## config.mk

```make
export PLATFORM = asap7
export DESIGN_NAME = ram_fifo_ctrl
export DESIGN_NICKNAME = d
export VERILOG_FILES = /design/src/rtl/ram_fifo_ctrl.sv
export SDC_FILE = /design/constraint.sdc
export NUM_CORES = 1
export LEC_CHECK = 0
export BUFFER_PORTS_ARGS = -buffer_cell BUFx2_ASAP7_75t_R
export CORE_AREA = 3 3 11 11.2
export CORNER = BC
export CTS_BUF_LIST = BUFx8_ASAP7_75t_R
export DETAILED_ROUTE_END_ITERATION = 10
export DIE_AREA = 0 0 14 14.2
export GPL_TIMING_DRIVEN = 0
export PLACE_DENSITY = 0.72
export SYNTH_ARGS = -nofsm -noshare
export SYNTH_HDL_FRONTEND = slang
export SYNTH_SLANG_ARGS = --single-unit
```

## constraint.sdc

```tcl
# times in ps, capacitances in fF
create_clock -name i_clk -period 720 [get_ports i_clk]
set_input_delay 144 -clock i_clk [delete_from_list [all_inputs] [get_ports i_clk]]
set_output_delay 144 -clock i_clk [all_outputs]
set_load 0.5 [all_outputs]
```

## src/rtl/ram_fifo_ctrl.sv

```systemverilog
// Single-clock FIFO controller sequencing an external dual-port RAM as a
// circular buffer. Owns the pointers, occupancy count, status and sticky
// error flags. Every flag is decoded from the registered count.
module ram_fifo_ctrl #(
    parameter int unsigned WIDTH    = 8,
    parameter int unsigned DEPTH    = 256,
    parameter int unsigned AF_LEVEL = DEPTH - 4,
    parameter int unsigned AE_LEVEL = 4
) (
    input  logic                     i_clk,
    input  logic                     i_rst_n,
    input  logic                     i_wr_dv,
    input  logic [WIDTH-1:0]         i_wr_data,
    input  logic                     i_rd_en,
    output logic [WIDTH-1:0]         o_rd_data,
    output logic                     o_rd_dv,
    output logic                     o_full,
    output logic                     o_empty,
    output logic                     o_af,
    output logic                     o_ae,
    output logic [$clog2(DEPTH):0]   o_count,
    output logic                     o_overflow,
    output logic                     o_underflow,
    output logic                     o_ram_wr_dv,
    output logic [$clog2(DEPTH)-1:0] o_ram_wr_addr,
    output logic [WIDTH-1:0]         o_ram_wr_data,
    output logic                     o_ram_rd_en,
    output logic [$clog2(DEPTH)-1:0] o_ram_rd_addr,
    input  logic [WIDTH-1:0]         i_ram_rd_data
);

    localparam int unsigned AW = $clog2(DEPTH);
    localparam int unsigned CW = AW + 1;

    localparam logic [CW-1:0] LP_DEPTH = CW'(DEPTH);
    localparam logic [CW-1:0] LP_AF    = CW'(AF_LEVEL);
    localparam logic [CW-1:0] LP_AE    = CW'(AE_LEVEL);

    logic [AW-1:0] r_wr_ptr;
    logic [AW-1:0] r_rd_ptr;
    logic [CW-1:0] r_count;
    logic          r_rd_dv;
    logic          r_overflow;
    logic          r_underflow;

    logic          w_full;
    logic          w_empty;
    logic          w_wr_acc;
    logic          w_rd_acc;
    logic [CW-1:0] w_count_d;

    // Status decode from the registered count, plus accept decisions that
    // look only at registered flags so an opposite operation never unblocks.
    always_comb begin
        w_full   = (r_count == LP_DEPTH);
        w_empty  = (r_count == '0);
        w_wr_acc = i_wr_dv & ~w_full;
        w_rd_acc = i_rd_en & ~w_empty;
    end

    // Occupancy next-state: unchanged when both or neither side accepts.
    always_comb begin
        w_count_d = r_count;
        unique case ({w_wr_acc, w_rd_acc})
            2'b10:   w_count_d = r_count + CW'(1);
            2'b01:   w_count_d = r_count - CW'(1);
            default: w_count_d = r_count;
        endcase
    end

    // Pointer, count, read-valid and sticky error state.
    always_ff @(posedge i_clk or negedge i_rst_n) begin
        if (!i_rst_n) begin
            r_wr_ptr    <= '0;
            r_rd_ptr    <= '0;
            r_count     <= '0;
            r_rd_dv     <= 1'b0;
            r_overflow  <= 1'b0;
            r_underflow <= 1'b0;
        end else begin
            if (w_wr_acc) begin
                r_wr_ptr <= r_wr_ptr + AW'(1);
            end
            if (w_rd_acc) begin
                r_rd_ptr <= r_rd_ptr + AW'(1);
            end
            r_count <= w_count_d;
            // RAM read is registered, so data is valid the cycle after accept.
            r_rd_dv <= w_rd_acc;
            if (i_wr_dv & w_full) begin
                r_overflow <= 1'b1;
            end
            if (i_rd_en & w_empty) begin
                r_underflow <= 1'b1;
            end
        end
    end

    // Output and RAM port drive.
    always_comb begin
        o_full        = w_full;
        o_empty       = w_empty;
        o_af          = (r_count >= LP_AF);
        o_ae          = (r_count <= LP_AE);
        o_count       = r_count;
        o_overflow    = r_overflow;
        o_underflow   = r_underflow;
        o_rd_dv       = r_rd_dv;
        o_rd_data     = i_ram_rd_data;
        o_ram_wr_dv   = w_wr_acc;
        o_ram_wr_addr = r_wr_ptr;
        o_ram_wr_data = i_wr_data;
        o_ram_rd_en   = w_rd_acc;
        o_ram_rd_addr = r_rd_ptr;
    end

endmodule
```

==> flow_metrics.py, run 1 <==
metrics = {
    "outcome": {
        "run_status": "finished clean",
    },
    "final_layout": {
        "final_cell_mix": "70 x BUFx2, 34 x INVx1, 28 x DFFASRHQNx1, 28 x TIEHIx1, 17 x XNOR2x2",
        "layout_commonest_cell": "BUFx2",
        "fin_nets": 278,
        "multi_input_comb_area_um2": 10.6,
        "area_growth_pct": 30.1,
        "fill_cells": 372,
        "antenna_cells": 0,
        "drive_gt1_frac": 0.471,
        "final_area_um2": 31.7,
        "regArea_um2": 10.6,
        "fin_util": 0.510,
    },
    "clocking": {
        "ctsResizeCount": 0,
        "cts_buffer_depth": 2,
        "cts_hold_buf": 0,
        "htreeDepth": 1,
        "cts_sinks": 28,
        "numCtsBuffers": 3,
        "cts-root-buf": "BUFx8",
        "clk_pin_slew_ps": 14,
        "clk_latency_ps": 36,
        "cts_tree": "done",
        "cts_post_setup_buffers_inserted": 0,
    },
    "yosys": {
        "synth_area_um2": 24.4,
        "yosys_register_bits": 28,
        "syn_area_per_cell_um2": 0.142,
        "synthDominantCellAreaShare": 0.436,
        "synth_seq_area_share": 0.436,
        "yosys_warnings": 1,
        "synth_area_leaders": "DFFASRHQNx1 44%, XNOR2x2 11%, INVx1 6.1%",
        "yosysTopAreaCell": "DFFASRHQNx1",
        "synth_cell_types": 33,
        "syn_inst": 171,
    },
    "global_route": {
        "grtUsageTotal": 0.0350,
        "grt.overflow.total": 0,
        "grt_max_degree": 29,
        "grt_pass1_vias": 1632,
        "grt_pass1_wl_um": 866,
    },
    "sta": {
        "finClkSkew_ps": 2.29,
        "period_share": 0.546,
        "rsz0062_at_grt": "no",
        "finalCriticalPeriod_ps": 393,
        "worst-slew-pin-transition_ps": 88.0,
        "slew_violations": 0,
        "final-hold-violation-count": 0,
        "slew_headroom": 0.725,
        "setup_viol": 0,
        "tns_ps": 0,
        "clock.fmax_ghz": 2.54,
    },
    "min_path": {
        "hp-start": "o_ram_wr_addr[7]",
        "hold_path_depth": 2,
        "hold_class": "flop to flop",
        "worstHoldEndpoint": "o_ram_wr_addr[7]",
    },
    "setup_path": {
        "worst_ep_required_time_ps": 742,
        "cp_data_arrival_time_ps": 415,
        "crit_path_end_kind": "flop",
        "reg2reg_from": "o_count[5]",
        "reg2reg_setup_slack_ps": 358,
        "reg2reg_depth": 11,
        "critical_path.max_fanout": 10,
        "worstSetupPathType": "input pin to flop",
        "startpoint_type": "input pin",
        "r2r-end": "o_count[7]",
    },
    "pwr": {
        "power.static_leakage_nw": 16.2,
        "vdd_drop_max_mv": 2.07,
        "power_density_mw_per_mm2": 10700,
    },
    "floorplanning": {
        "die_w_um": 14,
        "core_area_um2": 62.2,
        "chipHeight_um": 14.2,
        "rows": 29,
        "start_util": 0.392,
        "fp.dieArea_um2": 199,
        "ios": 70,
    },
    "drt": {
        "dr.pass1.iters": 5,
        "viasPerCell": 5.52,
        "wl_um": 580,
        "wl_per_cell_um": 1.85,
        "drt_iter0_markers": 48,
        "antenna_left": 0,
        "drc": 0,
        "num_vias": 1729,
    },
    "place": {
        "routabilityCongestion": 0.509,
        "placed_area_um2": 31.1,
        "dp_hpwl_um": 506,
        "port-buffer-count": 53,
    },
    "job": {
        "maxCapViolCount": 0,
    },
}
## power by group
group	total, mW	internal [mW]	leakage (nW)	switching (mW)
registers	0.128	0.101	3.31	0.0278
clock network	0.0381	0.0197	0.506	0.0184
logic	0.174	0.0990	12.4	0.0748
total	0.340	0.219	16.2	0.121
## layout make-up
cell class / count / area share
Sequential cell: 28 / 0.335
Multi-Input combinational cell: 87 / 0.333
Timing Repair Buffer: 53 / 0.122
Tap cell: 58 / 0.0534
Inverter: 36 / 0.0524
Buffer: 19 / 0.0465
Tie cell: 28 / 0.0386
Clock buffer: 3 / 0.0166
Clock inverter: 1 / 0.00230
## how the worst max path moves through the flow
stage / startpoint / end / slack, ps / cells past startpoint
2_1_floorplan: i_wr_dv / o_count[7] / 331 / 11
3_3_place_gp: i_wr_dv / o_count[7] / 298 / 12
4_1_cts: i_wr_dv / o_count[7] / 332 / 12
3_5_place_dp: i_wr_dv / o_count[7] / 295 / 12
6_report: i_wr_dv / o_count[7] / 327 / 12
5_1_grt: i_wr_dv / o_count[7] / 318 / 12
## worst max-delay path: stages
cell,delay (ps)
BUFx2,11
INVx1,6
AO31x2,24
NAND3x2,27
INVx6,12
FAx1,42
INVx1,17
FAx1,41
AND4x1,26
OA21x2,15
AO32x1,19
XNOR2x2,21
## synth_stat cells
cell type	instances
AND2x2	5
AND3x1	2
AND4x1	1
AND4x2	5
AND5x1	2
AO21x1	8
AO31x2	2
AO32x1	1
AOI211x1	1
BUFx2	17
BUFx3	1
BUFx6f	1
DFFASRHQNx1	28
FAx1	2
INVx1	34
INVx2	1
INVx6	1
NAND2x1	6
NAND3x1	1
NAND3x2	1
NOR2x1	5
OA21x2	6
OAI21x1	3
OR2x2	2
OR3x1	5
OR3x2	2
OR3x4	1
OR4x1	3
OR4x2	1
OR5x1	3
TIEHIx1	1
XNOR2x1	2
XNOR2x2	17
## registers in the layout (all words and copies together) (netlist names)
signal and cells:
o_count 9, o_overflow 1, o_ram_rd_addr 8, o_ram_wr_addr 8, o_rd_dv 1, o_underflow 1
## kinds of logic after synthesis
logic type               count (synthesis)  share of synthesized area
XOR/XNOR                                19                      0.126
adder cells (fa/ha/maj)                  2                     0.0168
flip-flops                              28                      0.436
AO/OA/AOI/OAI                           21                     0.0993
buffers and inverters                   55                      0.129
other                                    1                    0.00180
AND/OR/NAND/NOR                         45                      0.192
## routing by layer
layer / track usage / vias up / routed length (um) / share of wire
M1: - / 661 / - / -
M4: 0.0280 / 49 / 94 / 0.16
M2: 0.0604 / 906 / 164 / 0.28
M6: 0 / 0 / 0 / 0
M3: 0.0637 / 113 / 250 / 0.43
M7: 0 / - / 0 / 0
M5: 0.0217 / 0 / 70 / 0.12
## through the flow
| stage | hold slack [ps] | setup WS [ps] | cells | total power [mW] |
|---|---|---|---|---|
| 2_1_floorplan | 40.9 | 331 | 198 | 0.255 |
| 3_3_place_gp | 41.6 | 298 | 309 | 0.305 |
| 3_5_place_dp | 42.3 | 295 | 309 | 0.308 |
| 4_1_cts | 42.6 | 332 | 313 | 0.346 |
| 5_1_grt | 43.2 | 318 | 313 | 0.357 |
| 6_report | 42.2 | 327 | 313 | 0.340 |
(Power assumes the default switching activity.)
==> inputs of run 2 (changes only) <==
Settings changed: ABC_AREA from default to 1, CORE_AREA 3 3 11 11.2 to 3 3 11.3 11.5, DIE_AREA 0 0 14 14.2 to 0 0 14.3 14.5, PLACE_DENSITY 0.72 to 0.74.
Clock period 720 ps to 320 ps, I/O delays scaled along.
==> run 2 against run 1 <==
Die area up 4.3%. Worst hold slack worse by 2.9 ps. Sequential share of layout area down 2.8 points. Synthesized area up 8.6%. Total power rose to 2.6 times the previous value. Synthesized cell count up 11%. Clock power up 130%. Largest cell class is now multi-input gates.
==> flow_metrics.py, run 2 <==
metrics = {
    "setup_path": {
        "crit_family": "adder cells",
        "crit_chain": "NAND2x2 -> NOR2x2 -> NAND2x2 -> OAI21x1 -> INVx4 -> NOR2x2 -> FAx1 -> INVx1 -> FAx1 -> INVx1 -> MAJx2 -> MAJx2 -> XNOR2x2 -> OAI21x1",
        "slowest_stage": "DFFASRHQNx1",
        "max_stage_delay_ps": 59,
        "worstSetupPathType": "flop to flop",
        "critical_path.max_fanout": 5,
        "crit_path_end_kind": "flop",
        "crit_buf_inv": 3,
        "worst_ep_required_time_ps": 343,
        "cp_data_arrival_time_ps": 332,
        "startpoint_type": "flop",
    },
    "global_route": {
        "grt_pass1_wl_um": 937,
        "grt_pass1_vias": 1740,
        "grt_max_degree": 29,
        "grt.overflow.total": 0,
        "grtUsageTotal": 0.0359,
    },
    "sta": {
        "slew_headroom": 0.701,
        "final-hold-violation-count": 0,
        "worst-slew-pin-transition_ps": 95.8,
        "finClkSkew_ps": 2.31,
        "slew_violations": 0,
        "setup_viol": 0,
        "rsz0062_at_grt": "no",
        "finalCriticalPeriod_ps": 309,
        "period_share": 0.966,
        "clock.fmax_ghz": 3.23,
    },
    "yosys": {
        "synthTopCellsByCount": "34 x INVx1, 28 x DFFASRHQNx1, 20 x XOR2x2, 18 x NAND2x1, 17 x BUFx2",
        "yosys_warnings": 1,
        "syn_inst": 190,
        "synth_cell_types": 26,
        "synth_area_leaders": "DFFASRHQNx1 40%, XOR2x2 12%, NAND2x1 6.0%",
        "synth-async-reset-ratio": 1.00,
        "synth_seq_area_share": 0.401,
        "yosysMostFrequentCell": "INVx1",
        "yosys_register_bits": 28,
        "synth_area_um2": 26.4,
        "yosysTopAreaCell": "DFFASRHQNx1",
        "syn_area_per_cell_um2": 0.139,
        "synthDominantCellAreaShare": 0.401,
        "synthFlopType": "DFFASRHQNx1",
    },
    "drt": {
        "dr.pass1.iters": 4,
        "wl_m2_um": 214,
        "drc": 0,
        "wl_um": 614,
        "num_vias": 1787,
        "viasPerCell": 5.21,
        "wl_m4_um": 111,
        "drt_iter0_markers": 18,
        "wl_per_cell_um": 1.79,
        "wl_m3_um": 240,
        "antenna_left": 0,
    },
    "final_layout": {
        "final_cell_mix": "70 x BUFx2, 34 x INVx1, 28 x DFFASRHQNx1, 28 x TIEHIx1, 20 x XOR2x2",
        "layout_commonest_cell": "BUFx2",
        "fin_nets": 306,
        "regArea_um2": 10.6,
        "multi_input_comb_area_um2": 12.8,
        "drive_gt1_frac": 0.445,
        "fin_util": 0.517,
        "finalNonFillerCells": 343,
        "antenna_cells": 0,
        "largest_register_ffs": 9,
        "fill_cells": 365,
        "area_growth_pct": 30.9,
    },
    "floorplanning": {
        "fp.dieArea_um2": 207,
        "rows": 30,
        "die_w_um": 14.3,
        "ios": 70,
        "chipHeight_um": 14.5,
        "start_util": 0.395,
        "core_area_um2": 66.9,
    },
    "place": {
        "dp_hpwl_um": 527,
        "port-buffer-count": 53,
        "routabilityCongestion": 0.508,
        "dp_cells": 330,
    },
    "outcome": {
        "run_status": "finished clean",
    },
    "clocking": {
        "ctsResizeCount": 0,
        "cts-root-buf": "BUFx8",
        "numCtsBuffers": 3,
        "cts_tree": "done",
        "cts_hold_buf": 0,
        "htreeDepth": 1,
        "cts_sinks": 28,
        "clk_pin_slew_ps": 15,
        "clk_latency_ps": 36,
        "cts_buffer_depth": 2,
    },
    "pwr": {
        "power.total_uw": 872,
        "power_density_mw_per_mm2": 25200,
        "power.static_leakage_nw": 18.2,
        "vdd_drop_max_mv": 6.08,
    },
    "job": {
        "maxCapViolCount": 0,
    },
    "min_path": {
        "hold_class": "input pin to asynchronous set/reset pin",
    },
}
==> run 2: final cells by class <==
class | count | area share
Clock inverter | 1 | 0.00211
Timing Repair Buffer | 62 | 0.134
Sequential cell | 28 | 0.307
Tie cell | 28 | 0.0354
Multi-Input combinational cell | 106 | 0.369
Buffer | 18 | 0.0383
Clock buffer | 3 | 0.0152
Inverter | 37 | 0.0488
Tap cell | 60 | 0.0505
==> run 2: cell families (layout without fill, tap and decap cells) <==
| logic type | after synthesis | in the layout | share of synthesized area |
|---|---|---|---|
| AND/OR/NAND/NOR | 55 | 55 | 0.217 |
| flip-flops | 28 | 28 | 0.401 |
| adder cells (fa/ha/maj) | 4 | 4 | 0.0254 |
| buffers and inverters | 55 | 121 | 0.114 |
| AO/OA/AOI/OAI | 23 | 23 | 0.0943 |
| other | 1 | 28 | 0.00165 |
| XOR/XNOR | 24 | 24 | 0.147 |
==> run 2: what timing repair did <==
item                                    in CTS  in global routing
setup buffers                                2                  7
hold endpoints to repair                     0                  0
pin swaps                                    1                  1
endpoints found under the setup margin       2                  1
==> run 2: final timing paths <==
kind                              from               end  slack (ps)  depth (start not counted)
setup / recovery            o_count[3]        o_count[5]          11                         14
hold / removal                 i_rst_n        o_count[2]          39                          1
setup reg to reg            o_count[3]        o_count[5]          11                         14
hold reg to reg            o_underflow       o_underflow          46                          2
max in group asynchronous      i_rst_n  o_ram_wr_addr[4]         258                          1
min in group i_clk             i_wr_dv        o_overflow          40                          2
==> run 2: stage by stage <==
step	hold WS, ps	cell area (um2)	worst slack, ps	TNS (ps)
floorplan	44.9	27.6	2.74	0
global placement	46.0	33.2	-16.8	-21.3
detailed placement	46.4	33.2	-18.1	-23.7
CTS	41.5	34.0	4.24	0
global route	40.3	34.6	0.0625	0
finish	39.3	34.6	10.9	0
==> run 2: report_power, final <==
| group | switching (mW) | leakage (nW) | internal [mW] | total (mW) |
|---|---|---|---|---|
| combinational | 0.246 | 14.4 | 0.263 | 0.508 |
| clock | 0.0433 | 0.506 | 0.0445 | 0.0878 |
| sequential | 0.0509 | 3.27 | 0.225 | 0.276 |
| total | 0.340 | 18.2 | 0.532 | 0.872 |
==> run 2: routing by layer <==
metal,share of wire,vias up,GRT usage
M3,0.39,109,0.0596
M2,0.35,948,0.0669
M6,0,0,0
M4,0.18,28,0.0368
M7,0,-,0
M5,0.078,0,0.0152
M1,-,702,-
==> run 2: worst register-to-register path, stage delays in order, from the launching register on <==
cell	delay (ps)
DFFASRHQNx1	59
NAND2x2	17
NOR2x2	14
NAND2x2	15
OAI21x1	15
INVx4	13
NOR2x2	15
FAx1	20
INVx1	20
FAx1	21
INVx1	19
MAJx2	23
MAJx2	19
XNOR2x2	19
OAI21x1	8
==> inputs of run 3 (changes only) <==
--- a/config.mk
+++ b/config.mk
@@ -9,3 +9,3 @@
 export BUFFER_PORTS_ARGS = -buffer_cell BUFx2_ASAP7_75t_R
-export CORE_AREA = 3 3 11.3 11.5
+export CORE_AREA = 1.2 1.2 9.5 9.7
 export CORNER = BC
@@ -13,3 +13,3 @@
 export DETAILED_ROUTE_END_ITERATION = 10
-export DIE_AREA = 0 0 14.3 14.5
+export DIE_AREA = 0 0 10.7 10.9
 export GPL_TIMING_DRIVEN = 0
==> constraint.sdc (replaced) <==
# times in ps, capacitances in fF
create_clock -name i_clk -period 320 [get_ports i_clk]
set_input_delay 0 -clock i_clk [delete_from_list [all_inputs] [get_ports i_clk]]
set_output_delay 0 -clock i_clk [all_outputs]
set_load 0.5 [all_outputs]
==> run 3 against run 2 <==
The run now ends with hold timing unresolved. Wire length down 19%. Sequential power about the same. Largest cell class unchanged. Clock skew down 0.42 ps. Flip-flop and latch count unchanged. First-iteration DRC count up 50%. Cell count up 0.87%. Sequential share of layout area down 0.24 points. Global-route usage up 1.6 points.
==> flow_metrics.py, run 3 (synthesis results as in run 2) <==
metrics = {
    "outcome": {
        "run_status": "finished with violations",
        "violations": "hold timing",
    },
    "setup_path": {
        "crit_path_end_kind": "flop",
        "cp_data_arrival_time_ps": 325,
        "max_stage_delay_ps": 58,
        "worstSetupPathType": "flop to flop",
        "crit_chain": "NAND2x2 -> NOR2x2 -> NAND2x2 -> OAI21x1 -> INVx4 -> NOR2x2 -> FAx1 -> INVx1 -> FAx1 -> INVx1 -> MAJx2 -> MAJx2 -> XNOR2x2 -> OAI21x1",
        "worst_ep_required_time_ps": 343,
        "startpoint_type": "flop",
        "reg2reg_depth": 14,
        "reg2reg_from": "o_count[5]",
        "r2r-end": "o_count[5]",
        "slowest_stage": "DFFASRHQNx1",
        "reg2reg_setup_slack_ps": 18,
        "critical_path.max_fanout": 5,
    },
    "floorplanning": {
        "fp.dieArea_um2": 117,
        "die_w_um": 10.7,
        "start_util": 0.398,
        "core_area_um2": 66.5,
        "chipHeight_um": 10.9,
        "rows": 30,
        "ios": 70,
    },
    "drt": {
        "num_vias": 1781,
        "drt_iter0_markers": 27,
        "wl_um": 495,
        "drc": 0,
        "dr.pass1.iters": 2,
        "antenna_left": 0,
        "wl_per_cell_um": 1.43,
        "viasPerCell": 5.15,
    },
    "clocking": {
        "cts_tree": "done",
        "htreeDepth": 1,
        "numCtsBuffers": 3,
        "cts_buffer_depth": 2,
        "clk_pin_slew_ps": 15,
        "cts-root-buf": "BUFx8",
        "cts_sinks": 28,
        "clk_latency_ps": 36,
    },
    "final_layout": {
        "layout_commonest_cell": "BUFx2",
        "final_cell_mix": "76 x BUFx2, 34 x INVx1, 28 x DFFASRHQNx1, 28 x TIEHIx1, 20 x XOR2x2",
        "final_area_um2": 34.9,
        "drive_gt1_frac": 0.451,
        "largest_register_ffs": 9,
        "regArea_um2": 10.6,
        "multi_input_comb_area_um2": 12.8,
        "antenna_cells": 0,
        "area_growth_pct": 32.0,
        "fin_nets": 309,
        "fin_util": 0.525,
        "finalNonFillerCells": 346,
        "fill_cells": 393,
    },
    "sta": {
        "setup_viol": 0,
        "worst-slew-pin-transition_ps": 94.8,
        "finalCriticalPeriod_ps": 302,
        "hold_slack_ps": -1.15,
        "finClkSkew_ps": 1.89,
        "rsz0062_at_grt": "no",
        "clock.fmax_ghz": 3.31,
        "period_share": 0.944,
        "slew_violations": 0,
        "slew_headroom": 0.704,
        "final-hold-violation-count": 3,
    },
    "place": {
        "placed_area_um2": 33.2,
        "port-buffer-count": 53,
        "routabilityCongestion": 0.494,
        "dp_hpwl_um": 406,
        "dp_cells": 330,
    },
    "pwr": {
        "power_density_mw_per_mm2": 24900,
        "power.static_leakage_nw": 18.3,
        "vdd_drop_max_mv": 4.87,
    },
    "global_route": {
        "grtUsageTotal": 0.0521,
        "grt_max_degree": 29,
        "grt_pass1_vias": 1782,
        "grt_pass1_wl_um": 785,
        "grt.overflow.total": 0,
    },
    "job": {
        "maxCapViolCount": 0,
    },
    "min_path": {
        "hold_class": "input pin to asynchronous set/reset pin",
    },
}
run 3: changes by cell type in the layout (fill, tap and decap cells not counted):
cell / previous run / this run
BUFx3: 10 / 7
BUFx8: 3 / 4
BUFx2: 70 / 76
INVx3: 1 / 0
run 3: cell type report:
cell class | count | area share
multi-input combinational | 106 | 0.366
inverter | 37 | 0.0485
clock buffer | 4 | 0.0201
tie | 28 | 0.0351
tap | 60 | 0.0501
buffer | 18 | 0.0380
sequential | 28 | 0.304
timing repair buffer | 65 | 0.138
run 3: worst max path at each step:
stage | startpoint | cells after the start | slack [ps] | end
global route | o_count[4] | 14 | 6 | o_count[5]
floorplan | o_count[6] | 14 | 3 | o_count[5]
detailed placement | o_count[6] | 14 | -20 | o_count[5]
CTS | o_count[3] | 13 | 2 | o_count[5]
finish | o_count[5] | 14 | 18 | o_count[5]
global placement | o_count[6] | 14 | -16 | o_count[5]
run 3: what timing repair did:
action                                  CTS  global route
hold buffers                              6             0
endpoints found under the hold margin    32             0
gates resized for setup                   0             0
setup buffers                             2             4
pin swaps                                 1             1
endpoints found under the setup margin    2             2
run 3: metal layers:
metal | GRT usage | vias up | wire, um
M1 | - | 709 | -
M2 | 0.104 | 922 | 173
M3 | 0.101 | 117 | 223
M4 | 0.0306 | 33 | 73
M5 | 0.0200 | 0 | 24
M6 | 0 | 0 | 0
M7 | 0 | - | 0
run 3: stage by stage:
stage	TNS, ps	power, mW	setup slack (ps)
after CTS	0	0.871	2.28
final	0	0.871	17.8
after floorplan	0	0.652	2.74
after global routing	0	0.908	6.07
after detailed placement	-27.5	0.768	-19.7
after global placement	-20.1	0.762	-16.1
run 3: power breakdown:
| group | internal (mW) | leakage (nW) | switching [mW] | total (mW) |
|---|---|---|---|---|
| clock | 0.0567 | 0.609 | 0.0411 | 0.0978 |
| sequential | 0.225 | 3.27 | 0.0503 | 0.276 |
| combinational | 0.256 | 14.4 | 0.241 | 0.497 |
| total | 0.538 | 18.3 | 0.332 | 0.871 |
run 3: critical path: cells and delay by family (launching register included):
family	cells	cell delay (ps)
AOI/OAI and AO/OA	2	23
xor gates and xnor gates	1	19
adders and majority gates	4	79
buffers and inverters	3	45
DFF	1	58
and+or+nand+nor	4	63
